The PDK used here is IHP SG13G2 with a modified .lib file: the timing, capacitance and power values were changed, while the .lef, .gds and wire RC files are unchanged. All results below are for the modified .lib, and differ from what the original PDK gives.

**src/rtl/wash_phase_timer_if.sv**
```systemverilog
// Wash phase timer bus: user controls and 1 Hz time base in, preset, countdown
// and status out. clk and rst stay plain ports on the timer itself.
interface wash_phase_timer_if #(
  parameter int WIDTH = 7
);
  logic             clk_1hz;
  logic             start;
  logic             pause;
  logic             upkey;
  logic             downkey;
  logic [WIDTH-1:0] settimer;
  logic [WIDTH-1:0] remaining;
  logic [1:0]       state;
  logic             running;
  logic             done;

  // Controller side (panel / testbench) drives the keys and time base.
  modport master (
    output clk_1hz, start, pause, upkey, downkey,
    input  settimer, remaining, state, running, done
  );

  // Timer side.
  modport slave (
    input  clk_1hz, start, pause, upkey, downkey,
    output settimer, remaining, state, running, done
  );
endinterface

```
**src/rtl/wash_phase_timer.sv**
```systemverilog
// Wash phase countdown timer.
// A preset (adjustable only in IDLE) is loaded into a seconds counter on start;
// the counter decrements on each synchronised clk_1hz rising edge until DONE.
// Optional feature macro: WASH_TIMER_KEY_REPEAT_EN -- in IDLE, a key held for
// two ticks keeps stepping the preset once per further tick.
module wash_phase_timer #(
  parameter int WIDTH     = 7,
  parameter int T_DEFAULT = 50,
  parameter int T_MIN     = 1,
  parameter int T_MAX     = 99,
  parameter int STEP      = 1
) (
  input  logic                clk,
  input  logic                rst,    // asynchronous, active-low
  wash_phase_timer_if.slave   bus
);

  typedef enum logic [1:0] {
    IDLE  = 2'd0,
    RUN   = 2'd1,
    PAUSE = 2'd2,
    DONE  = 2'd3
  } state_e;

  localparam logic [WIDTH-1:0] DEF_W  = WIDTH'(T_DEFAULT);
  localparam logic [WIDTH-1:0] MIN_W  = WIDTH'(T_MIN);
  localparam logic [WIDTH-1:0] MAX_W  = WIDTH'(T_MAX);
  localparam logic [WIDTH-1:0] STEP_W = WIDTH'(STEP);
  localparam logic [WIDTH-1:0] ONE_W  = WIDTH'(1);

  // Input conditioning state.
  logic       hz_s1_q, hz_s2_q, hz_prev_q;
  logic       start_prev_q, pause_prev_q, up_prev_q, down_prev_q;
  logic [1:0] warm_q;   // clocks since reset release, saturating at 3

  // Core state.
  state_e           state_q, state_d;
  logic [WIDTH-1:0] preset_q, preset_d;
  logic [WIDTH-1:0] remaining_q, remaining_d;
  logic             running_q, done_q;

  logic tick, start_ev, pause_ev, up_ev, down_ev;
  logic up_rep, down_rep, up_adj, down_adj;

  // The edge detectors come out of reset at 0. Events are held off until the
  // registered copies have sampled real input levels, so a key or clk_1hz held
  // high through reset release is not mistaken for a rising edge.
  assign tick     = hz_s2_q & ~hz_prev_q & (warm_q == 2'd3);
  assign start_ev = bus.start   & ~start_prev_q & (warm_q != 2'd0);
  assign pause_ev = bus.pause   & ~pause_prev_q & (warm_q != 2'd0);
  assign up_ev    = bus.upkey   & ~up_prev_q    & (warm_q != 2'd0);
  assign down_ev  = bus.downkey & ~down_prev_q  & (warm_q != 2'd0);

  // Synchronise clk_1hz and register key levels for edge detection.
  always_ff @(posedge clk or negedge rst) begin
    if (!rst) begin
      hz_s1_q      <= 1'b0;
      hz_s2_q      <= 1'b0;
      hz_prev_q    <= 1'b0;
      start_prev_q <= 1'b0;
      pause_prev_q <= 1'b0;
      up_prev_q    <= 1'b0;
      down_prev_q  <= 1'b0;
      warm_q       <= 2'd0;
    end else begin
      // NOTE: non-blocking assignments make every flop sample the pre-edge
      // value, which is what turns these three lines into a real shift chain.
      hz_s1_q      <= bus.clk_1hz;
      hz_s2_q      <= hz_s1_q;
      hz_prev_q    <= hz_s2_q;
      start_prev_q <= bus.start;
      pause_prev_q <= bus.pause;
      up_prev_q    <= bus.upkey;
      down_prev_q  <= bus.downkey;
      if (warm_q != 2'd3) warm_q <= warm_q + 2'd1;
    end
  end

`ifdef WASH_TIMER_KEY_REPEAT_EN
  logic [1:0] up_hold_q, down_hold_q;
  logic       up_held, down_held;

  // A key counts as held only while the other key is released.
  assign up_held   = bus.upkey   & up_prev_q   & ~bus.downkey;
  assign down_held = bus.downkey & down_prev_q & ~bus.upkey;
  assign up_rep    = up_held   & tick & (up_hold_q   == 2'd2) & (state_q == IDLE);
  assign down_rep  = down_held & tick & (down_hold_q == 2'd2) & (state_q == IDLE);

  // Count ticks a key has been held in IDLE; repeats start after the second.
  always_ff @(posedge clk or negedge rst) begin
    if (!rst) begin
      up_hold_q   <= 2'd0;
      down_hold_q <= 2'd0;
    end else begin
      if (!up_held || state_q != IDLE)        up_hold_q   <= 2'd0;
      else if (tick && up_hold_q != 2'd2)     up_hold_q   <= up_hold_q + 2'd1;
      if (!down_held || state_q != IDLE)      down_hold_q <= 2'd0;
      else if (tick && down_hold_q != 2'd2)   down_hold_q <= down_hold_q + 2'd1;
    end
  end
`else
  assign up_rep   = 1'b0;
  assign down_rep = 1'b0;
`endif

  assign up_adj   = up_ev   | up_rep;
  assign down_adj = down_ev | down_rep;

  // Register state, preset, countdown and the decoded status outputs.
  always_ff @(posedge clk or negedge rst) begin
    if (!rst) begin
      state_q     <= IDLE;
      preset_q    <= DEF_W;
      remaining_q <= '0;
      running_q   <= 1'b0;
      done_q      <= 1'b0;
    end else begin
      state_q     <= state_d;
      preset_q    <= preset_d;
      remaining_q <= remaining_d;
      running_q   <= (state_d == RUN);
      done_q      <= (state_d == DONE);
    end
  end

  // Next-state, preset adjustment and countdown.
  always_comb begin
    // NOTE: every output of this block gets a default first, so no path
    // through the case can leave one unassigned and infer a latch.
    state_d     = state_q;
    preset_d    = preset_q;
    remaining_d = remaining_q;
    unique case (state_q)
      IDLE: begin
        if (up_adj && !down_adj) begin
          preset_d = (int'(preset_q) > T_MAX - STEP) ? MAX_W : preset_q + STEP_W;
        end else if (down_adj && !up_adj) begin
          preset_d = (int'(preset_q) < T_MIN + STEP) ? MIN_W : preset_q - STEP_W;
        end
        if (start_ev) begin
          remaining_d = preset_q;
          state_d     = RUN;
        end
      end
      RUN: begin
        // The tick decrement applies before pause; reaching 0 beats pause.
        if (tick) begin
          if (remaining_q <= ONE_W) begin
            remaining_d = '0;
            state_d     = DONE;
          end else begin
            remaining_d = remaining_q - ONE_W;
          end
        end
        if (state_d == RUN && pause_ev) state_d = PAUSE;
      end
      PAUSE: begin
        if (start_ev) state_d = RUN;
      end
      DONE: begin
        remaining_d = '0;
        if (start_ev) state_d = IDLE;
      end
      default: state_d = IDLE;
    endcase
  end

  assign bus.settimer  = preset_q;
  assign bus.remaining = remaining_q;
  assign bus.state     = state_q;
  assign bus.running   = running_q;
  assign bus.done      = done_q;

endmodule

```
**src/flat_wrapper.sv**
```systemverilog
// flat-port wrapper written by rule: the top's interface ports become plain ports
module wash_phase_timer_flat 
#(
  parameter int WIDTH     = 7,
  parameter int T_DEFAULT = 50,
  parameter int T_MIN     = 1,
  parameter int T_MAX     = 99,
  parameter int STEP      = 1
)
  (clk, rst, bus_clk_1hz, bus_start, bus_pause, bus_upkey, bus_downkey, bus_settimer, bus_remaining, bus_state, bus_running, bus_done);
  wash_phase_timer_if #(.WIDTH(WIDTH)) bus_i ();
  input  logic clk;
  input  logic rst;
  input wire logic [$bits(bus_i.clk_1hz)-1:0] bus_clk_1hz;
  input wire logic [$bits(bus_i.start)-1:0] bus_start;
  input wire logic [$bits(bus_i.pause)-1:0] bus_pause;
  input wire logic [$bits(bus_i.upkey)-1:0] bus_upkey;
  input wire logic [$bits(bus_i.downkey)-1:0] bus_downkey;
  output wire logic [$bits(bus_i.settimer)-1:0] bus_settimer;
  output wire logic [$bits(bus_i.remaining)-1:0] bus_remaining;
  output wire logic [$bits(bus_i.state)-1:0] bus_state;
  output wire logic [$bits(bus_i.running)-1:0] bus_running;
  output wire logic [$bits(bus_i.done)-1:0] bus_done;
  assign bus_i.clk_1hz = bus_clk_1hz;
  assign bus_i.start = bus_start;
  assign bus_i.pause = bus_pause;
  assign bus_i.upkey = bus_upkey;
  assign bus_i.downkey = bus_downkey;
  assign bus_settimer = bus_i.settimer;
  assign bus_remaining = bus_i.remaining;
  assign bus_state = bus_i.state;
  assign bus_running = bus_i.running;
  assign bus_done = bus_i.done;
  wash_phase_timer #(.WIDTH(WIDTH), .T_DEFAULT(T_DEFAULT), .T_MIN(T_MIN), .T_MAX(T_MAX), .STEP(STEP)) u_core (.clk(clk), .rst(rst), .bus(bus_i));
endmodule
```
**config.mk**
```make
export PLATFORM = ihp-sg13g2
export DESIGN_NAME = wash_phase_timer_flat
export DESIGN_NICKNAME = d
export VERILOG_FILES = /design/src/rtl/wash_phase_timer_if.sv /design/src/rtl/wash_phase_timer.sv /design/src/flat_wrapper.sv
export SDC_FILE = /design/constraint.sdc
export NUM_CORES = 1
export LEC_CHECK = 0
export BUFFER_PORTS_ARGS = -buffer_cell sg13g2_buf_2
export CORE_ASPECT_RATIO = 0.7
export CORE_MARGIN = 20
export CORE_UTILIZATION = 40
export CTS_CLUSTER_SIZE = 7
export DETAILED_ROUTE_END_ITERATION = 16
export LIB_FILES = /design/modified/sg13g2_stdcell_typ_1p20V_25C.lib
export SYNTH_ARGS = -nofsm -noshare
export SYNTH_HDL_FRONTEND = slang
export SYNTH_SLANG_ARGS = --single-unit
```
**constraint.sdc**
```tcl
create_clock -name clk -period 1 [get_ports clk]
set_clock_uncertainty 0.05 [all_clocks]
set_input_delay 0.2 -clock clk [delete_from_list [all_inputs] [get_ports clk]]
set_output_delay 0.2 -clock clk [all_outputs]
set_load 0.005 [all_outputs]
```
**ihp-sg13g2_excerpts/config.mk**
```make
# Some lines of ihp-sg13g2/config.mk
# The design's config.mk overrides what is set with ?=.
export DONT_USE_CELLS += \
sg13g2_lgcp_1 \
sg13g2_sighold \
sg13g2_slgcp_1 \
sg13g2_dfrbp_2
export IO_PLACER_V ?= Metal2
export IO_PLACER_H ?= Metal3
export CORE_MARGIN ?= 17.5
export PLACE_DENSITY ?= 0.65
export MIN_ROUTING_LAYER    ?= Metal2
export MAX_ROUTING_LAYER    ?= Metal5
```
**ihp-sg13g2_excerpts/tech.lef**
```lef
# Some lines of ihp-sg13g2/lef/sg13g2_tech.lef
LAYER Metal1
  TYPE ROUTING ;
  DIRECTION HORIZONTAL ;
  PITCH 0.42 ;
  WIDTH 0.16 ;
END Metal1
LAYER Metal2
  TYPE ROUTING ;
  DIRECTION VERTICAL ;
  PITCH 0.48 ;
  WIDTH 0.20 ;
END Metal2
LAYER Metal3
  TYPE ROUTING ;
  DIRECTION HORIZONTAL ;
  PITCH 0.42 ;
  WIDTH 0.20 ;
END Metal3
LAYER Metal4
  TYPE ROUTING ;
  DIRECTION VERTICAL ;
  PITCH 0.48 ;
  WIDTH 0.20 ;
END Metal4
LAYER Metal5
  TYPE ROUTING ;
  DIRECTION HORIZONTAL ;
  PITCH 0.42 ;
  WIDTH 0.20 ;
END Metal5
# Some lines of ihp-sg13g2/lef/sg13g2_stdcell.lef
SITE CoreSite
  CLASS CORE ;
  SIZE 0.48 BY 3.78 ;
END CoreSite
```
**ihp-sg13g2_excerpts/setRC.tcl**
```tcl
# Some lines of ihp-sg13g2/setRC.tcl
# kohm/um and pF/um, for estimates until the routed wires are extracted.
set_layer_rc -layer Metal2 -resistance 2.53519E-03 -capacitance 1.69121E-04
set_layer_rc -layer Metal3 -resistance 1.54329E-03 -capacitance 1.82832E-04
set_layer_rc -layer Metal4 -resistance 6.31424E-04 -capacitance 1.66454E-04
set_layer_rc -layer Metal5 -resistance 6.84051E-04 -capacitance 8.57431E-05
set_wire_rc -signal -resistance 2.07259E-03 -capacitance 1.73072E-04
set_wire_rc -clock -resistance 2.48603E-03 -capacitance 1.44812E-04
```
**ihp-sg13g2_excerpts/modified/cells.lib**
```liberty
/* modified .lib: these are not the original PDK's values */
/* Excerpt of the modified library that the flow read. Cells: for some kinds of gate, the type with
   the most total area after synthesis (run 1). Some cells of the worst setup path after synthesis
   (run 1) are included. Delay tables are given for some arcs of that path, cut to the rows and
   columns near its slews and loads. Where several tables fit an arc's edges, the slowest sets its
   delay; tables that set no delay on this path are left out. The other tables are samples, cut to
   their first index points. Other cells, attributes and tables are omitted. */
/* /design/modified/sg13g2_stdcell_typ_1p20V_25C.lib (modified) */
library (sg13g2_stdcell_typ_1p20V_25C) {
  delay_model : table_lookup;
  capacitive_load_unit (1,pf);
  leakage_power_unit : "1pW";
  time_unit : "1ns";
  voltage_unit : "1V";
  nom_voltage : 1.2;
  power_lut_template (POWER_7x7ds1) {
    variable_1 : input_transition_time;
    variable_2 : total_output_net_capacitance;
  }
  lu_table_template (TIMING_DELAY_7x7ds1) {
    variable_1 : input_net_transition;
    variable_2 : total_output_net_capacitance;
  }
  power_lut_template (passive_POWER_7x1ds1) {
    variable_1 : input_transition_time;
  }
  cell (sg13g2_a21oi_1) {
    area : 9.072;
    pin (Y) {
      direction : "output";
      function : "!((A1*A2)+B1)";
      timing () {
        related_pin : "B1";
        timing_sense : negative_unate;
        timing_type : combinational;
        when : "(A1 * !A2)";
        cell_fall (TIMING_DELAY_7x7ds1) {
          index_1 ("0.0186, 0.0966, 0.174");
          index_2 ("0.001, 0.0234, 0.039");
          values ( \
            "0.0138019, 0.0460989, 0.0676296", \
            "0.0273101, 0.0747243, 0.0981348", \
            "0.0344983, 0.0961118, 0.123558" \
          );
        }
      }
    }
    pin (A1) {
      direction : "input";
      capacitance : 0.00289336;
      rise_capacitance : 0.00286648;
      fall_capacitance : 0.00292024;
    }
    pin (A2) {
      direction : "input";
      capacitance : 0.00292751;
      rise_capacitance : 0.00297199;
      fall_capacitance : 0.00288303;
    }
    pin (B1) {
      direction : "input";
      capacitance : 0.00276316;
      rise_capacitance : 0.00283085;
      fall_capacitance : 0.00269548;
    }
  }
  cell (sg13g2_a221oi_1) {
    area : 14.5152;
    cell_leakage_power : 295.191;
    pin (Y) {
      direction : "output";
      function : "!((A1*A2)+(B1*B2)+C1)";
    }
    pin (A1) {
      direction : "input";
      capacitance : 0.00284789;
      rise_capacitance : 0.0028236;
      fall_capacitance : 0.00287218;
    }
    pin (A2) {
      direction : "input";
      capacitance : 0.00288237;
      rise_capacitance : 0.00292873;
      fall_capacitance : 0.00283602;
    }
    pin (B1) {
      direction : "input";
      capacitance : 0.00280755;
      rise_capacitance : 0.00279956;
      fall_capacitance : 0.00281554;
    }
    pin (B2) {
      direction : "input";
      capacitance : 0.00289977;
      rise_capacitance : 0.00296184;
      fall_capacitance : 0.0028377;
    }
    pin (C1) {
      direction : "input";
      capacitance : 0.00274166;
      rise_capacitance : 0.00281604;
      fall_capacitance : 0.00266729;
    }
  }
  cell (sg13g2_and2_1) {
    area : 9.072;
    cell_leakage_power : 136.234;
    pin (X) {
      direction : "output";
      function : "(A*B)";
      timing () {
        related_pin : "A";
        timing_sense : positive_unate;
        timing_type : combinational;
        cell_rise (TIMING_DELAY_7x7ds1) {
          index_1 ("0.0186, 0.0966");
          index_2 ("0.001, 0.0234");
          values ( \
            "0.052375, 0.106715", \
            "0.0778049, 0.132914" \
          );
        }
      }
    }
    pin (A) {
      direction : "input";
      capacitance : 0.00244086;
      rise_capacitance : 0.0024426;
      fall_capacitance : 0.00243911;
    }
    pin (B) {
      direction : "input";
      capacitance : 0.00243468;
      rise_capacitance : 0.00248592;
      fall_capacitance : 0.00238343;
    }
  }
  cell (sg13g2_buf_1) {
    area : 7.2576;
    cell_leakage_power : 124.658;
    pin (X) {
      direction : "output";
      function : "A";
      timing () {
        related_pin : "A";
        timing_sense : positive_unate;
        timing_type : combinational;
        cell_fall (TIMING_DELAY_7x7ds1) {
          index_1 ("0.0186, 0.0966");
          index_2 ("0.001, 0.0234");
          values ( \
            "0.0347809, 0.0712081", \
            "0.0564177, 0.0938098" \
          );
        }
      }
    }
    pin (A) {
      direction : "input";
      capacitance : 0.00224076;
      rise_capacitance : 0.0022698;
      fall_capacitance : 0.00221171;
    }
  }
  cell (sg13g2_dfrbpq_1) {
    area : 48.9888;
    cell_leakage_power : 668.776;
    pin (Q) {
      direction : "output";
      function : "IQ";
      timing () {
        related_pin : "CLK";
        timing_sense : non_unate;
        timing_type : rising_edge;
        cell_rise (TIMING_DELAY_7x7ds1) {
          index_1 ("0.0186, 0.0966");
          index_2 ("0.001, 0.0234");
          values ( \
            "0.114108, 0.161736", \
            "0.141535, 0.189582" \
          );
        }
      }
    }
    pin (CLK) {
      direction : "input";
      capacitance : 0.00238192;
      rise_capacitance : 0.00255364;
      fall_capacitance : 0.00218159;
      internal_power () {
        rise_power (passive_POWER_7x1ds1) {
          index_1 ("0.0186, 0.0966");
          values ( \
            "0.0142504, 0.013752" \
          );
        }
      }
    }
    pin (D) {
      direction : "input";
      capacitance : 0.00122087;
      rise_capacitance : 0.0012122;
      fall_capacitance : 0.00122956;
    }
    pin (RESET_B) {
      direction : "input";
      capacitance : 0.00437453;
      rise_capacitance : 0.00438307;
      fall_capacitance : 0.00436741;
    }
    ff (IQ,IQN) {
      clear : "RESET_B'";
      clocked_on : "CLK";
      next_state : "D";
    }
  }
  cell (sg13g2_inv_1) {
    area : 5.4432;
    cell_leakage_power : 97.655;
    pin (Y) {
      direction : "output";
      function : "!(A)";
      timing () {
        related_pin : "A";
        timing_sense : negative_unate;
        timing_type : combinational;
        cell_rise (TIMING_DELAY_7x7ds1) {
          index_1 ("0.0186, 0.0966");
          index_2 ("0.001, 0.0234, 0.039");
          values ( \
            "0.0160405, 0.0662196, 0.0999469", \
            "0.0310701, 0.0993556, 0.134427" \
          );
        }
      }
    }
    pin (A) {
      direction : "input";
      capacitance : 0.00295347;
      rise_capacitance : 0.00300678;
      fall_capacitance : 0.00290018;
    }
  }
  cell (sg13g2_mux2_1) {
    area : 18.144;
    cell_leakage_power : 426.166;
    pin (X) {
      direction : "output";
      function : "(!S*A0)+(S*A1)";
      timing () {
        related_pin : "A0";
        timing_sense : positive_unate;
        timing_type : combinational;
        cell_rise (TIMING_DELAY_7x7ds1) {
          index_1 ("0.0186, 0.0966");
          index_2 ("0.001, 0.0234");
          values ( \
            "0.087094, 0.164946", \
            "0.126244, 0.204463" \
          );
        }
      }
    }
    pin (A0) {
      direction : "input";
      capacitance : 0.00275274;
      rise_capacitance : 0.00279478;
      fall_capacitance : 0.0027107;
    }
    pin (A1) {
      direction : "input";
      capacitance : 0.00285576;
      rise_capacitance : 0.00289763;
      fall_capacitance : 0.0028139;
    }
    pin (S) {
      direction : "input";
      capacitance : 0.00499981;
      rise_capacitance : 0.00504562;
      fall_capacitance : 0.00495399;
    }
  }
  cell (sg13g2_nand2b_1) {
    area : 9.072;
    cell_leakage_power : 190.355;
    pin (Y) {
      direction : "output";
      function : "!(!A_N*B)";
      timing () {
        related_pin : "A_N";
        timing_sense : positive_unate;
        timing_type : combinational;
        cell_rise (TIMING_DELAY_7x7ds1) {
          index_1 ("0.0186, 0.0966, 0.174");
          index_2 ("0.001, 0.0234, 0.039");
          values ( \
            "0.051569, 0.116387, 0.159473", \
            "0.0845867, 0.14997, 0.193241", \
            "0.10541, 0.171392, 0.214594" \
          );
        }
      }
    }
    pin (A_N) {
      direction : "input";
      capacitance : 0.00228702;
      rise_capacitance : 0.00231754;
      fall_capacitance : 0.00225651;
    }
    pin (B) {
      direction : "input";
      capacitance : 0.00308588;
      rise_capacitance : 0.00320658;
      fall_capacitance : 0.00296518;
    }
  }
  cell (sg13g2_nor2_1) {
    area : 7.2576;
    cell_leakage_power : 130.19;
    pin (Y) {
      direction : "output";
      function : "!(A+B)";
      internal_power () {
        related_pin : "B";
        rise_power (POWER_7x7ds1) {
          index_1 ("0.0186, 0.0966");
          index_2 ("0.001, 0.0234");
          values ( \
            "0.00261938, 0.0031093", \
            "0.00252156, 0.00281228" \
          );
        }
      }
    }
    pin (A) {
      direction : "input";
      capacitance : 0.00258458;
      rise_capacitance : 0.00256035;
      fall_capacitance : 0.0026088;
    }
    pin (B) {
      direction : "input";
      capacitance : 0.0024812;
      rise_capacitance : 0.00254385;
      fall_capacitance : 0.00241854;
    }
  }
  cell (sg13g2_nor2b_2) {
    area : 12.7008;
    pin (Y) {
      direction : "output";
      function : "!(A+!B_N)";
      timing () {
        related_pin : "B_N";
        timing_sense : positive_unate;
        timing_type : combinational;
        cell_rise (TIMING_DELAY_7x7ds1) {
          index_1 ("0.0186, 0.0966");
          index_2 ("0.001, 0.0468");
          values ( \
            "0.091912, 0.250359", \
            "0.136403, 0.294989" \
          );
        }
      }
    }
    pin (A) {
      direction : "input";
      capacitance : 0.0048209;
      rise_capacitance : 0.00495378;
      fall_capacitance : 0.00468803;
    }
    pin (B_N) {
      direction : "input";
      capacitance : 0.0022784;
      rise_capacitance : 0.00231627;
      fall_capacitance : 0.00224053;
    }
  }
  cell (sg13g2_nor4_1) {
    area : 10.8864;
    pin (Y) {
      direction : "output";
      function : "!(A+B+C+D)";
      timing () {
        related_pin : "B";
        timing_sense : negative_unate;
        timing_type : combinational;
        cell_rise (TIMING_DELAY_7x7ds1) {
          index_1 ("0.0186, 0.0966");
          index_2 ("0.001, 0.0234, 0.039");
          values ( \
            "0.129838, 0.442045, 0.656438", \
            "0.159161, 0.472805, 0.687899" \
          );
        }
      }
    }
    pin (A) {
      direction : "input";
      capacitance : 0.00253874;
      rise_capacitance : 0.00250954;
      fall_capacitance : 0.00256793;
    }
    pin (B) {
      direction : "input";
      capacitance : 0.00255255;
      rise_capacitance : 0.00254479;
      fall_capacitance : 0.0025603;
    }
    pin (C) {
      direction : "input";
      capacitance : 0.00252648;
      rise_capacitance : 0.00253824;
      fall_capacitance : 0.00251471;
    }
    pin (D) {
      direction : "input";
      capacitance : 0.0024077;
      rise_capacitance : 0.00248579;
      fall_capacitance : 0.00232962;
    }
  }
  cell (sg13g2_o21ai_1) {
    area : 9.072;
    cell_leakage_power : 126.64;
    pin (Y) {
      direction : "output";
      function : "!((A1+A2)*B1)";
      timing () {
        related_pin : "A1";
        timing_sense : negative_unate;
        timing_type : combinational;
        cell_rise (TIMING_DELAY_7x7ds1) {
          index_1 ("0.0186, 0.0966, 0.174");
          index_2 ("0.001, 0.0234");
          values ( \
            "0.0681783, 0.2281", \
            "0.0972553, 0.261153", \
            "0.116162, 0.28944" \
          );
        }
      }
      internal_power () {
        related_pin : "B1";
        rise_power (POWER_7x7ds1) {
          index_1 ("0.0186, 0.0966, 0.174");
          index_2 ("0.001, 0.0234, 0.039");
          values ( \
            "0.0017434, 0.00227209, 0.00226424", \
            "0.00158552, 0.00202911, 0.00206923", \
            "0.00173816, 0.0018802, 0.00202057" \
          );
        }
      }
    }
    pin (A1) {
      direction : "input";
      capacitance : 0.00286582;
      rise_capacitance : 0.00294455;
      fall_capacitance : 0.00278708;
    }
    pin (A2) {
      direction : "input";
      capacitance : 0.00283951;
      rise_capacitance : 0.00299841;
      fall_capacitance : 0.00268061;
    }
    pin (B1) {
      direction : "input";
      capacitance : 0.00272819;
      rise_capacitance : 0.00280468;
      fall_capacitance : 0.00265169;
    }
  }
  cell (sg13g2_or2_1) {
    area : 9.072;
    pin (X) {
      direction : "output";
      function : "(A+B)";
      timing () {
        related_pin : "A";
        timing_sense : positive_unate;
        timing_type : combinational;
        cell_fall (TIMING_DELAY_7x7ds1) {
          index_1 ("0.0186, 0.0966, 0.174");
          index_2 ("0.001, 0.0234");
          values ( \
            "0.10571, 0.179409", \
            "0.13918, 0.213816", \
            "0.162558, 0.239113" \
          );
        }
      }
    }
    pin (A) {
      direction : "input";
      capacitance : 0.00229594;
      rise_capacitance : 0.00228715;
      fall_capacitance : 0.00230472;
    }
    pin (B) {
      direction : "input";
      capacitance : 0.00213632;
      rise_capacitance : 0.00218453;
      fall_capacitance : 0.0020881;
    }
  }
  cell (sg13g2_or3_1) {
    area : 12.7008;
    cell_leakage_power : 112.169;
    pin (X) {
      direction : "output";
      function : "(A+B+C)";
    }
    pin (A) {
      direction : "input";
      capacitance : 0.00241263;
      rise_capacitance : 0.00242247;
      fall_capacitance : 0.0024028;
    }
    pin (B) {
      direction : "input";
      capacitance : 0.0023507;
      rise_capacitance : 0.00238487;
      fall_capacitance : 0.00231652;
    }
    pin (C) {
      direction : "input";
      capacitance : 0.00223486;
      rise_capacitance : 0.00232443;
      fall_capacitance : 0.00214531;
    }
  }
  cell (sg13g2_xor2_1) {
    area : 14.5152;
    cell_leakage_power : 247.655;
    pin (X) {
      direction : "output";
      function : "(A^B)";
      timing () {
        related_pin : "A";
        timing_sense : non_unate;
        timing_type : combinational;
        cell_fall (TIMING_DELAY_7x7ds1) {
          index_1 ("0.0186, 0.0966");
          index_2 ("0.001, 0.0234, 0.039");
          values ( \
            "0.0473493, 0.148682, 0.21726", \
            "0.0784358, 0.188706, 0.257734" \
          );
        }
      }
    }
    pin (A) {
      direction : "input";
      capacitance : 0.00545801;
      rise_capacitance : 0.00552297;
      fall_capacitance : 0.00539304;
    }
    pin (B) {
      direction : "input";
      capacitance : 0.00487883;
      rise_capacitance : 0.00495593;
      fall_capacitance : 0.00480173;
    }
  }
}
```
(results with the modified .lib)
======== Word level (Yosys, flattened, before mapping) ========
Index checks and enable logic that the tools add are counted.
storage, ports and cells
  register bits after elaboration ......... 27
  bits of input ports ..................... 7
cells by class
  $add $sub $neg .......................... 4
  order comparisons ....................... 3
  equal/unequal tests ..................... 10
  multiplexer cells ....................... 15
  bitwise gates (word level) .............. 15
  reductions and logical operators ........ 12
operator list
  operator               count
  $mux W7                7
  $pmux W7 S3            1
  $sub A7 B1 Y7 const B  2
  $mux W2                6
  $and A1 B1 Y1          10
  $eq A2 B2 Y1 const B   4
  $add A7 B1 Y7 const B  1
  $gt A7 B7 Y1 const B   1
  $le A7 B1 Y1 const B   1
  $lt A7 B2 Y1 const B   1
  $eq A2 B1 Y1 const B   3
  $pmux W2 S3            1
  $not A1 Y1             5
  $ne A2 B1 Y1 const B   2
  $reduce_bool A2 Y1     2
  $logic_and A1 B1 Y1    3
  $reduce_and A3 Y1      1
  $reduce_bool A3 Y1     1
  $add A2 B1 Y2 const B  1
  $logic_not A1 Y1       2
  $logic_not A2 Y1       1
  $ne A2 B2 Y1 const B   1
  $reduce_and A2 Y1      1
  $reduce_or A2 Y1       1

======== Depth between registers and ports, before layout ========
Gate-level depths: netlist (run 1).
  depth in word-level cells ............... 10
  gate-level depth with buffers ........... 7
  gate-level depth less buffers ........... 6

======== Worst setup path after synthesis (run 1) ========
OpenSTA, ideal clock, no wires.
  path type ............................... input port to flip-flop
  start point ............................. input bus_downkey
  end point ............................... register u_core.preset_q[0] (netlist: u_core.bus.settimer[0])
  setup time .............................. 0.088 ns
  arrival ................................. 0.834 ns
  data required time ...................... 0.862 ns
  slack ................................... 0.029 ns
  stages .................................. 6
  path buffers ............................ 1
  cells stage by stage .................... nor2b_2 -> xor2_1 -> or2_1 -> buf_1 -> nor4_1 -> a21oi_1
on the way
  longest elaborated chain between the ends .. 6
  elaborated cells on any way between the ends .. 8
ends and longest elaborated chain
  what                                 line                     RTL
  start, declared                      flat_wrapper.sv:18       input wire logic [$bits(bus_i.downkey)-1:0] bus_downkey;
  $and A1 B1 Y1 * (2 in series)        wash_phase_timer.sv:52   assign down_ev = bus.downkey & ~down_prev_q & (warm_q != 2'd0);
  $logic_not A1 Y1                     wash_phase_timer.sv:135  if (up_adj && !down_adj) begin
  $logic_and A1 B1 Y1                  wash_phase_timer.sv:135
  $reduce_bool A2 Y1 (no source line)  n/a
  $reduce_and A2 Y1 (no source line)   n/a
  end signal, assigned                 wash_phase_timer.sv:119  preset_q <= preset_d;
  end, declared                        wash_phase_timer.sv:38   logic [WIDTH-1:0] preset_q, preset_d;
Every way passes the cells marked *; elsewhere a longest branch is shown, timed or not.
A chain may end at the register's enable or synchronous reset.

======== Worst setup path in the final report (run 1) ========
  start point ............................. register u_core.preset_q[3] (netlist: u_core.bus.settimer[3])
  end point ............................... register u_core.preset_q[1] (netlist: u_core.bus.settimer[1])
on the way
  longest elaborated chain between the ends .. 4
  elaborated cells on any way between the ends .. 6
ends and longest elaborated chain
  what          line                     RTL
  $lt A7 B2 Y1  wash_phase_timer.sv:138  preset_d = (int'(preset_q) < T_MIN + STEP) ? MIN_W : preset_q - STEP_W;
  $mux W7       wash_phase_timer.sv:138
  $mux W7       wash_phase_timer.sv:137  end else if (down_adj && !up_adj) begin
  $mux W7 *     wash_phase_timer.sv:135
Every way passes the cells marked *; elsewhere a longest branch is shown, timed or not. The select of a mux whose other input is x is not followed.

======== Cells and area after synthesis (run 1), for the excerpt's cell types ========
cells by type
  library cell      count  area of all instances (µm²)
  dfrbpq_1          27     1,322.7
  o21ai_1           19     172.4
  nor2_1            17     123.4
  a221oi_1          8      116.1
  a21oi_1           8      72.6
  inv_1             11     59.9
  nand2b_1          6      54.4
  and2_1            5      45.4
  or3_1             3      38.1
  buf_1             5      36.3
  mux2_1            2      36.3
  nor4_1            2      21.8
  or2_1             2      18.1
  xor2_1            1      14.5
  nor2b_2           1      12.7
  other types (15)  49     555.0
  total             166    2,699.6

======== Cell delays on the worst setup path before layout (run 1) ========
OpenSTA, ideal clock, no wires.
launch
  path type ............................... input port to flip-flop
  input arrival ........................... 0.2000 ns
arcs
  library cell  timing arc  edge in and out  input transition (ns)  load capacitance (pF)  arc delay (ns)
  nor2b_2       B_N -> Y    rise -> rise     0.0000                 0.0128                 0.1221
  xor2_1        A -> X      rise -> fall     0.0827                 0.0098                 0.1156
  or2_1         A -> X      fall -> fall     0.0868                 0.0022                 0.1390
  buf_1         A -> X      fall -> fall     0.0306                 0.0161                 0.0628
  nor4_1        B -> Y      fall -> rise     0.0387                 0.0028                 0.1630
  a21oi_1       B1 -> Y     rise -> fall     0.1325                 0.0012                 0.0312
end of the path
  arrival ................................. 0.8336 ns
  data required time ...................... 0.8623 ns
  slack ................................... 0.0287 ns

(results with the modified .lib)
==> flow_summary.json, run 1 <==
{
  "core_um2": 6292,
  "die_h_um": 108.7,
  "detailed_place_hpwl_um": 4417,
  "grt_max_degree": 9,
  "tap_cells": 0,
  "ys_seq_area_share_pct": 49.00,
  "place_area_um2": 3186,
  "n_antenna_cell": 0,
  "regArea_um2": 1323,
  "synth_cell_types": 30,
  "grt_pass1_vias": 1491,
  "wl_per_cell_um": 22.92,
  "whs_ns": 0.08720,
  "dieArea_um2": 15030,
  "r2r_cells": 5,
  "crit_type": "reg -> reg",
  "insertion_delay_ns": 0.12,
  "yosysMostFrequentCell": "dfrbpq_1",
  "area.growth.synth_to_final_pct": 22.11,
  "rows": 17,
  "crit_fanout": 5,
  "worstSetupStartpointType": "register",
  "syn_avg_cell_area_um2": 16.26,
  "fin_cells": 235,
  "rrSetupSlack_ns": 0.06,
  "cts_hold_buffers": 0,
  "stdcell_area_um2": 3297,
  "synth_nets": 173,
  "hold_violations": 0,
  "holdPathStages": 1,
  "drive_gt1_share_pct": 19.15,
  "multi_input_area_um2": 1281,
  "antenna_found_initial": 0,
  "status": "complete, no violations",
  "fillers": 370,
  "antenna_left": 0,
  "clock_path_buffers": 2,
  "drt-pass1-iter-count": 4,
  "synth_ff_type": "dfrbpq_1",
  "viasPerCell": 6.272,
  "cts_root_buf": "buf_4",
  "critPathArrivalTime_ns": 0.92,
  "min_path_type": "in -> reg",
  "cts_tree": "done",
  "synth_common_cells": "dfrbpq_1 (27), o21ai_1 (19), nor2_1 (17)",
  "clock.fmax_mhz": 1059,
  "layout.nets": 243,
  "synth_seq_cells": 27,
  "cp-startpoint": "u_core.bus.settimer[3]",
  "endpoint_kind": "register",
  "place.gp.congestion": 0.4915,
  "synth_top_cell_area_share_pct": 49.00,
  "synth_area_um2": 2700,
  "ir_drop_uv": 8257,
  "yosys_warnings": 1,
  "grt_pass1_wl_um": 8906,
  "maxCapViolations": 0,
  "period_share_pct": 94.42,
  "postSynthCellCount": 166,
  "cp-endpoint": "u_core.bus.settimer[1]",
  "reg2reg_to": "u_core.bus.settimer[1]",
  "drc": 0,
  "ctsHtreeMaxLevel": 2,
  "rsz0062_at_grt": "false",
  "grt_util_all_layers_pct": 5.054,
  "clk_pin_slew_ns": 0.03,
  "floorplan.initialDensity_pct": 42.91,
  "drv_fanout": 0,
  "cts.sinks": 27,
  "drt_iter0_drc": 78,
  "r2r-start": "u_core.bus.settimer[3]",
  "drv_slew": 0,
  "setup_violations": 0,
  "io_pins": 25,
  "synth_area_leader_cell": "dfrbpq_1",
  "wirelength_um": 5387,
  "cp_data_required_time_ns": 0.98,
  "port_buffers": 24,
  "p_per_area_nw_per_um2": 1331,
  "period_minus_slack_ns": 0.9442,
  "dp.cells": 227,
  "die_w_um": 138.2,
  "cts_made_buffers": 5,
  "grt-ovfl-total": 0,
  "worstMarginPinSlew_ns": 0.2109,
  "p_leak_uw": 0.3267,
  "dr_total_vias": 1474,
  "slew_headroom_pct": 91.59,
  "synth_area_leaders": "dfrbpq_1 (49%), o21ai_1 (6.4%), nor2_1 (4.6%)"
}
[cell usage in the layout, fill, tap and decap left out, types with 3 or more instances in the layout]
cell | Yosys | final
nand2_1 | 5 | 5
dfrbpq_1 | 27 | 27
and2_1 | 5 | 5
or3_1 | 3 | 3
and3_1 | 3 | 3
and4_1 | 3 | 3
nand2b_1 | 6 | 6
a21o_1 | 5 | 5
nor3_2 | 3 | 3
a21oi_1 | 8 | 8
o21ai_1 | 19 | 19
a22oi_1 | 6 | 6
buf_1 | 5 | 41
buf_4 | 1 | 5
nor2b_1 | 4 | 3
nand3_1 | 3 | 3
inv_1 | 11 | 11
nor2_1 | 17 | 17
nor3_1 | 8 | 8
buf_2 | 0 | 29
a221oi_1 | 8 | 8
[per-layer routing]
layer	wire (um)	GRT usage (%)	vias up	part of all wire (%)
Metal4	171	0	0	3.2
Metal2	2618	11.79	671	49
Metal5	0	0	-	0
Metal3	2597	8.773	40	48
Metal1	-	-	763	-
[critical path, cell delays in order (launching register included)]
cell	delay, ns
dfrbpq_1	0.13
nand2b_1	0.09
or4_1	0.25
and2_1	0.11
mux2_1	0.14
a221oi_1	0.09
[state kept, by name, indices dropped and copies added (netlist names)]
signal and count:
u_core.bus.done 1, u_core.bus.remaining 7, u_core.bus.running 1, u_core.bus.settimer 7, u_core.bus.state 2, u_core.down_prev_q 1, u_core.hz_prev_q 1, u_core.hz_s1_q 1
u_core.hz_s2_q 1, u_core.pause_prev_q 1, u_core.start_prev_q 1, u_core.up_prev_q 1, u_core.warm_q 2
[where the power goes]
group	internal, uW	switching [uW]
Combinational	664	799
Clock	210	212
Sequential	2380	127
Total	3250	1140
[final cells by class]
type / count / share of cell area [%]
multi-input cells: 122 / 38.86
flip-flops and latches: 27 / 40.12
clock buffers: 6 / 2.477
repair buffers: 69 / 16.73
inverters: 11 / 1.816
[cell families (layout without fill, tap and decap cells)]
group           count (synthesis)  after routing  synth area share, %
compound gates                 46             46                18.14
xor+xnor                        1              1               0.5377
buf+inv                        17             86                4.100
flops                          27             27                49.00
mux                             2              2                1.344
simple gates                   73             73                26.88
[how the worst min path moves through the flow]
stage                         startpoint              to  slack (ns)
after floorplan           u_core.hz_s1_q  u_core.hz_s2_q        0.08
after global placement    u_core.hz_s1_q  u_core.hz_s2_q        0.09
after detailed placement  u_core.hz_s1_q  u_core.hz_s2_q        0.09
after CTS                    bus_clk_1hz  u_core.hz_s1_q        0.08
after global routing         bus_clk_1hz  u_core.hz_s1_q        0.08
final                        bus_clk_1hz  u_core.hz_s1_q        0.09
[metrics by stage]
stage	utilization, %	TNS (ns)	setup slack (ns)	total power (uW)
finish	52.39	0	0.05580	4388
global route	52.39	0	0.002345	4645
CTS	51.93	0	0.03951	4391
detailed placement	50.63	-0.2439	-0.04414	3970
global placement	50.63	-0.05122	-0.02465	3928
floorplan	-	0	0.02869	3307
[repair_timing]
item	CTS	global route
hold endpoints to repair	0	0
setup buffers	0	2
endpoints found under the setup margin	0	8
resized for setup	0	2
Note: power is estimated with default switching activity, not from simulation.
==> inputs of run 2 (changes only) <==
--- a/config.mk
+++ b/config.mk
@@ -5,6 +5,7 @@
 export SDC_FILE = /design/constraint.sdc
 export NUM_CORES = 1
 export LEC_CHECK = 0
+export ABC_AREA = 1
 export BUFFER_PORTS_ARGS = -buffer_cell sg13g2_buf_2
 export CORE_ASPECT_RATIO = 0.7
 export CORE_MARGIN = 20
(results with the modified .lib)
==> run 2 against run 1 <==
Clock power barely moved. Combinational power rose by 13%. Sequential cell count unchanged. Hold slack worse by 0.00075 ns. Non-clock buffer count fell by 30. Setup slack better by 0.065 ns. Critical endpoint is now u_core.bus.remaining[0]. Highest routed layer unchanged.
==> flow_summary.json, run 2 <==
{
  "status": "complete, no violations",
  "die_h_um": 110.1,
  "area.growth.synth_to_final_pct": 14.22,
  "drv_fanout": 0,
  "cts.sinks": 27,
  "drive_gt1_share_pct": 22.67,
  "fillers": 403,
  "synth_area_um2": 2807,
  "tap_cells": 0,
  "p_total_uw": 4802,
  "worstSetupStartpointType": "register",
  "metal2_usage_pct": 10.04,
  "grt_util_all_layers_pct": 4.650,
  "clock.fmax_mhz": 1137,
  "place.gp.congestion": 0.4905,
  "layout_commonest_cell": "inv_1",
  "die_w_um": 140.1,
  "multi_input_area_um2": 1199,
  "grt_pass1_vias": 1452,
  "antenna_left": 0,
  "ctsHtreeMaxLevel": 2,
  "period_minus_slack_ns": 0.8796,
  "cts_resized": 0,
  "grtUsagemetal3_pct": 8.678,
  "use_metal4_pct": 0,
  "synth_cell_types": 24,
  "yosys_warnings": 1,
  "drt_iter0_drc": 51,
  "endpoint_kind": "register",
  "drt-pass1-iter-count": 4,
  "worstHoldStart": "bus_clk_1hz",
  "ir_drop_uv": 13460,
  "dieArea_um2": 15430,
  "slew_headroom_pct": 92.24,
  "grt_pass1_wl_um": 8301,
  "crit_type": "reg -> reg",
  "crit_fanout": 8,
  "cts_hold_buffers": 0,
  "cts_root_buf": "buf_4",
  "layout.nets": 255,
  "final_cell_mix": "inv_1 (40), a21oi_1 (37), nor2_1 (27), dfrbpq_1 (27), buf_2 (25)",
  "synthXorXnorAreaFrac_pct": 1.552,
  "cts_tree": "done",
  "synth_ff_type": "dfrbpq_1",
  "hold_violations": 0,
  "syn_avg_cell_area_um2": 13.83,
  "synth_area_leaders": "dfrbpq_1 (47%), a21oi_1 (12%), inv_1 (7.8%)",
  "setup_violations": 0,
  "rows": 17,
  "clock_path_buffers": 2,
  "synth_top_cell_area_share_pct": 47.13,
  "maxCapViolations": 0,
  "clk_pin_slew_ns": 0.03,
  "postSynthCellCount": 203,
  "cp-startpoint": "u_core.warm_q[1]",
  "yosysMostFrequentCell": "inv_1",
  "cp_data_required_time_ns": 0.99,
  "rrSetupSlack_ns": 0.12,
  "drv_slew": 0,
  "io_pins": 25,
  "wl_per_cell_um": 19.62,
  "floorplan.initialDensity_pct": 43.75,
  "p_leak_uw": 0.3458,
  "muxShareOfSynthArea_pct": 0,
  "synth_compound_area_share_pct": 16.48,
  "synth_common_cells": "inv_1 (40), a21oi_1 (37), dfrbpq_1 (27), nor2_1 (27), nand2_1 (14)",
  "synth_seq_cells": 27,
  "cts_made_buffers": 5,
  "worstMarginPinSlew_ns": 0.1947,
  "p_per_area_nw_per_um2": 1498,
  "drc": 0,
  "period_share_pct": 87.96,
  "rsz0062_at_grt": "false",
  "synth_nets": 210,
  "fin_setup_tns_ns": 0,
  "synth_comb_area_leader": "simple AND/OR/NAND/NOR gates",
  "r2r-start": "u_core.warm_q[1]",
  "port_buffers": 24,
  "fin_util_pct": 49.97,
  "critPathArrivalTime_ns": 0.87,
  "regArea_um2": 1323,
  "viasPerCell": 5.401,
  "synth_area_leader_cell": "dfrbpq_1",
  "top_usage_layer": "Metal2",
  "wirelength_um": 4845,
  "dr_total_vias": 1334,
  "grt_max_degree": 9,
  "yosys.area_share.simple_pct": 24.69,
  "cts_setup_buffers": 0,
  "min_path_type": "in -> reg",
  "antenna_found_initial": 0,
  "detailed_place_hpwl_um": 3900,
  "ys_seq_area_share_pct": 47.13,
  "core_um2": 6416,
  "insertion_delay_ns": 0.12,
  "grt-ovfl-total": 0,
  "n_antenna_cell": 0
}
[run 2: cell types whose count changed after synthesis, sizes merged, moves of 4 or more]
cell	change
nor3	-5
a221oi	-8
inv	+35
nand3	+5
buf	-5
nand2b	-4
nor2	+18
nand2	+11
o21ai	-17
a21o	-5
a21oi	+32
[run 2: path summary, 6_finish.rpt]
check / to / cells after the start
max: u_core.bus.remaining[0] / 7
min: u_core.hz_s1_q / 1
max reg2reg: u_core.bus.remaining[0] / 7
min reg2reg: u_core.hz_s2_q / 0
max in group asynchronous: u_core.bus.remaining[2] / 2
min in group asynchronous: u_core.hz_prev_q / 1
[run 2: critical path: stages (launching register included)]
cell and delay (ns):
dfrbpq_1 0.15, nand3_1 0.09, nor2_2 0.11, nor2_2 0.07
nor2_2 0.13, buf_1 0.11, nor2_1 0.05, a21oi_1 0.04
[run 2: cell families after synthesis]
logic type             after synthesis
AO/OA/AOI/OAI                       48
flip-flops                          27
XOR/XNOR                             3
buffers and inverters               47
AND/OR/NAND/NOR                     78
[run 2: power by group]
| group | switching (uW) | internal, uW |
|---|---|---|
| registers | 213 | 2510 |
| logic | 923 | 729 |
| clock network | 213 | 211 |
[run 2: layout make-up]
cell class                 instances  area share, %
clock buffer                       6          2.547
inverter                          46          8.602
multi-input combinational        129          37.41
sequential                        27          41.26
timing repair buffer              39          10.19
[run 2: per-layer routing]
layer,wire length (um),vias up
Metal1,-,753
Metal2,2211,577
Metal3,2617,4
Metal4,16,0
Metal5,0,-
[run 2: metrics by stage]
| stage | setup slack [ns] | std cells | hold WS [ns] | cell area [um2] |
|---|---|---|---|---|
| 4_1_cts | 0.1168 | 247 | 0.08057 | 3206 |
| 5_1_grt | 0.03695 | 247 | 0.07541 | 3206 |
| 2_1_floorplan | 0.1750 | 203 | 0.08257 | 2807 |
| 6_report | 0.1204 | 247 | 0.08644 | 3206 |
| 3_3_place_gp | 0.05235 | 241 | 0.08278 | 3124 |
| 3_5_place_dp | 0.06013 | 241 | 0.08447 | 3124 |
==> inputs of run 3 (changes only) <==
--- a/config.mk
+++ b/config.mk
@@ -13,6 +13,7 @@
 export CTS_CLUSTER_SIZE = 7
 export DETAILED_ROUTE_END_ITERATION = 16
 export LIB_FILES = /design/modified/sg13g2_stdcell_typ_1p20V_25C.lib
+export RECOVER_POWER = 50
 export SYNTH_ARGS = -nofsm -noshare
 export SYNTH_HDL_FRONTEND = slang
 export SYNTH_SLANG_ARGS = --single-unit
(results with the modified .lib)
==> run 3 against run 2 <==
Via count rose by 0.52%. Total power about the same. Clock power is essentially flat. Sequential cell count did not move. Sequential share of layout area rose by 0.16 points. Critical endpoint unchanged.
==> flow_summary.json, run 3 (synthesis gave the netlist of run 2 again) <==
{
  "area.growth.synth_to_final_pct": 13.77,
  "cts_resized": 0,
  "die_w_um": 140.1,
  "drv_slew": 0,
  "io_pins": 25,
  "wirelength_um": 4833,
  "r2r-start": "u_core.warm_q[1]",
  "dr_wl_metal3_um": 2611,
  "grt_max_degree": 9,
  "crit_top_cell": "nor2_2",
  "p_total_uw": 4798,
  "cts_root_buf": "buf_4",
  "reg2reg_to": "u_core.bus.remaining[0]",
  "fin_setup_tns_ns": 0,
  "grt_pass1_vias": 1452,
  "core_um2": 6416,
  "dieArea_um2": 15430,
  "min_to": "u_core.hz_s1_q",
  "detailed_place_hpwl_um": 3900,
  "fin_cells": 247,
  "ctsHtreeMaxLevel": 2,
  "hold_violations": 0,
  "drv_fanout": 0,
  "tap_cells": 0,
  "fillers": 404,
  "whs_ns": 0.08690,
  "clock_path_buffers": 2,
  "endpoint_kind": "register",
  "cts_setup_buffers": 0,
  "viasPerCell": 5.429,
  "crit_path_max_incr_delay_ns": 0.14,
  "rows": 17,
  "grt_util_all_layers_pct": 4.650,
  "cp_data_required_time_ns": 0.99,
  "rsz0062_at_grt": "false",
  "period_share_pct": 87.02,
  "cts_tree": "done",
  "clock.fmax_mhz": 1149,
  "multi_input_area_um2": 1196,
  "status": "complete, no violations",
  "setup_violations": 0,
  "drt-pass1-iter-count": 4,
  "rrSetupSlack_ns": 0.13,
  "p_per_area_nw_per_um2": 1503,
  "n_antenna_cell": 0,
  "dr_total_vias": 1341,
  "slew_headroom_pct": 92.24,
  "grt-ovfl-total": 0,
  "p_leak_uw": 0.3459,
  "ir_drop_uv": 13460,
  "cts_hold_buffers": 0,
  "dp.cells": 241,
  "drc": 0,
  "worstMarginPinSlew_ns": 0.1947,
  "crit_type": "reg -> reg",
  "grt_pass1_wl_um": 8301,
  "worstHoldStart": "bus_clk_1hz",
  "wl_per_cell_um": 19.57,
  "floorplan.initialDensity_pct": 43.75,
  "cts.sinks": 27,
  "r2r_cells": 7,
  "dr_wl_metal4_um": 33,
  "antenna_found_initial": 0,
  "layout_commonest_cell": "inv_1",
  "crit_slowest_cell": "dfrbpq_1",
  "worstSetupStartpointType": "register",
  "maxCapViolations": 0,
  "insertion_delay_ns": 0.12,
  "antenna_left": 0,
  "drt_iter0_drc": 57,
  "cts_made_buffers": 5,
  "wl_metal2_um": 2189,
  "drive_gt1_share_pct": 20.24,
  "final_cell_mix": "inv_1 (40), a21oi_1 (37), nor2_1 (28)",
  "holdPathStages": 1,
  "port_buffers": 24,
  "clk_pin_slew_ns": 0.03,
  "crit_fanout": 8,
  "crit_path_cell_trace": "nand3_1, nor2_2, nor2_2, nor2_2, buf_1, nor2_1, a21oi_1",
  "die_h_um": 110.1,
  "cp_top_family": "simple AND/OR/NAND/NOR gates",
  "period_minus_slack_ns": 0.8702,
  "place.gp.congestion": 0.4905,
  "min_path_type": "in -> reg",
  "critPathBufInv": 1,
  "layout.nets": 255,
  "critPathArrivalTime_ns": 0.86,
  "regArea_um2": 1323
}
==> run 3: cell count changes in the layout (fill, tap and decap cells not counted) <==
cell and delta:
buf_1 +5, buf_2 -5, nor2_1 +1, nor2_2 -1
==> run 3: final cells by class <==
type / instances / area share [%]
clock buffers: 6 / 2.557
multi-input cells: 129 / 37.44
repair buffers: 39 / 9.943
inverters: 46 / 8.636
flip-flops and latches: 27 / 41.42
==> run 3: worst max path at each step <==
stage                            from                      end  cells after the start
6_report             u_core.warm_q[1]  u_core.bus.remaining[0]                      7
5_1_grt              u_core.warm_q[1]  u_core.bus.remaining[4]                      7
3_5_place_dp                bus_upkey   u_core.bus.settimer[6]                     10
4_1_cts              u_core.warm_q[1]  u_core.bus.remaining[0]                      7
2_1_floorplan  u_core.bus.settimer[0]   u_core.bus.settimer[6]                      7
3_3_place_gp              bus_downkey   u_core.bus.settimer[2]                      9
==> run 3: where the power goes <==
group          internal, uW  total [uW]  switching, uW
clock network           211         423            212
registers              2510        2730            213
logic                   727        1650            923
==> run 3: metrics by stage <==
stage | setup WS (ns) | instance area [um2] | util (%)
after floorplan | 0.1750 | 2807 | -
after global placement | 0.05235 | 3124 | 48.70
after detailed placement | 0.06013 | 3124 | 48.70
after CTS | 0.1168 | 3206 | 49.97
after global routing | 0.03831 | 3193 | 49.77
final | 0.1298 | 3193 | 49.77
==> run 3: layer usage <==
metal	vias up	GRT usage (%)	part of all wire, %
Metal1	755	-	-
Metal2	580	10.04	45
Metal3	6	8.678	54
Metal4	0	0	0.68
Metal5	-	0	0
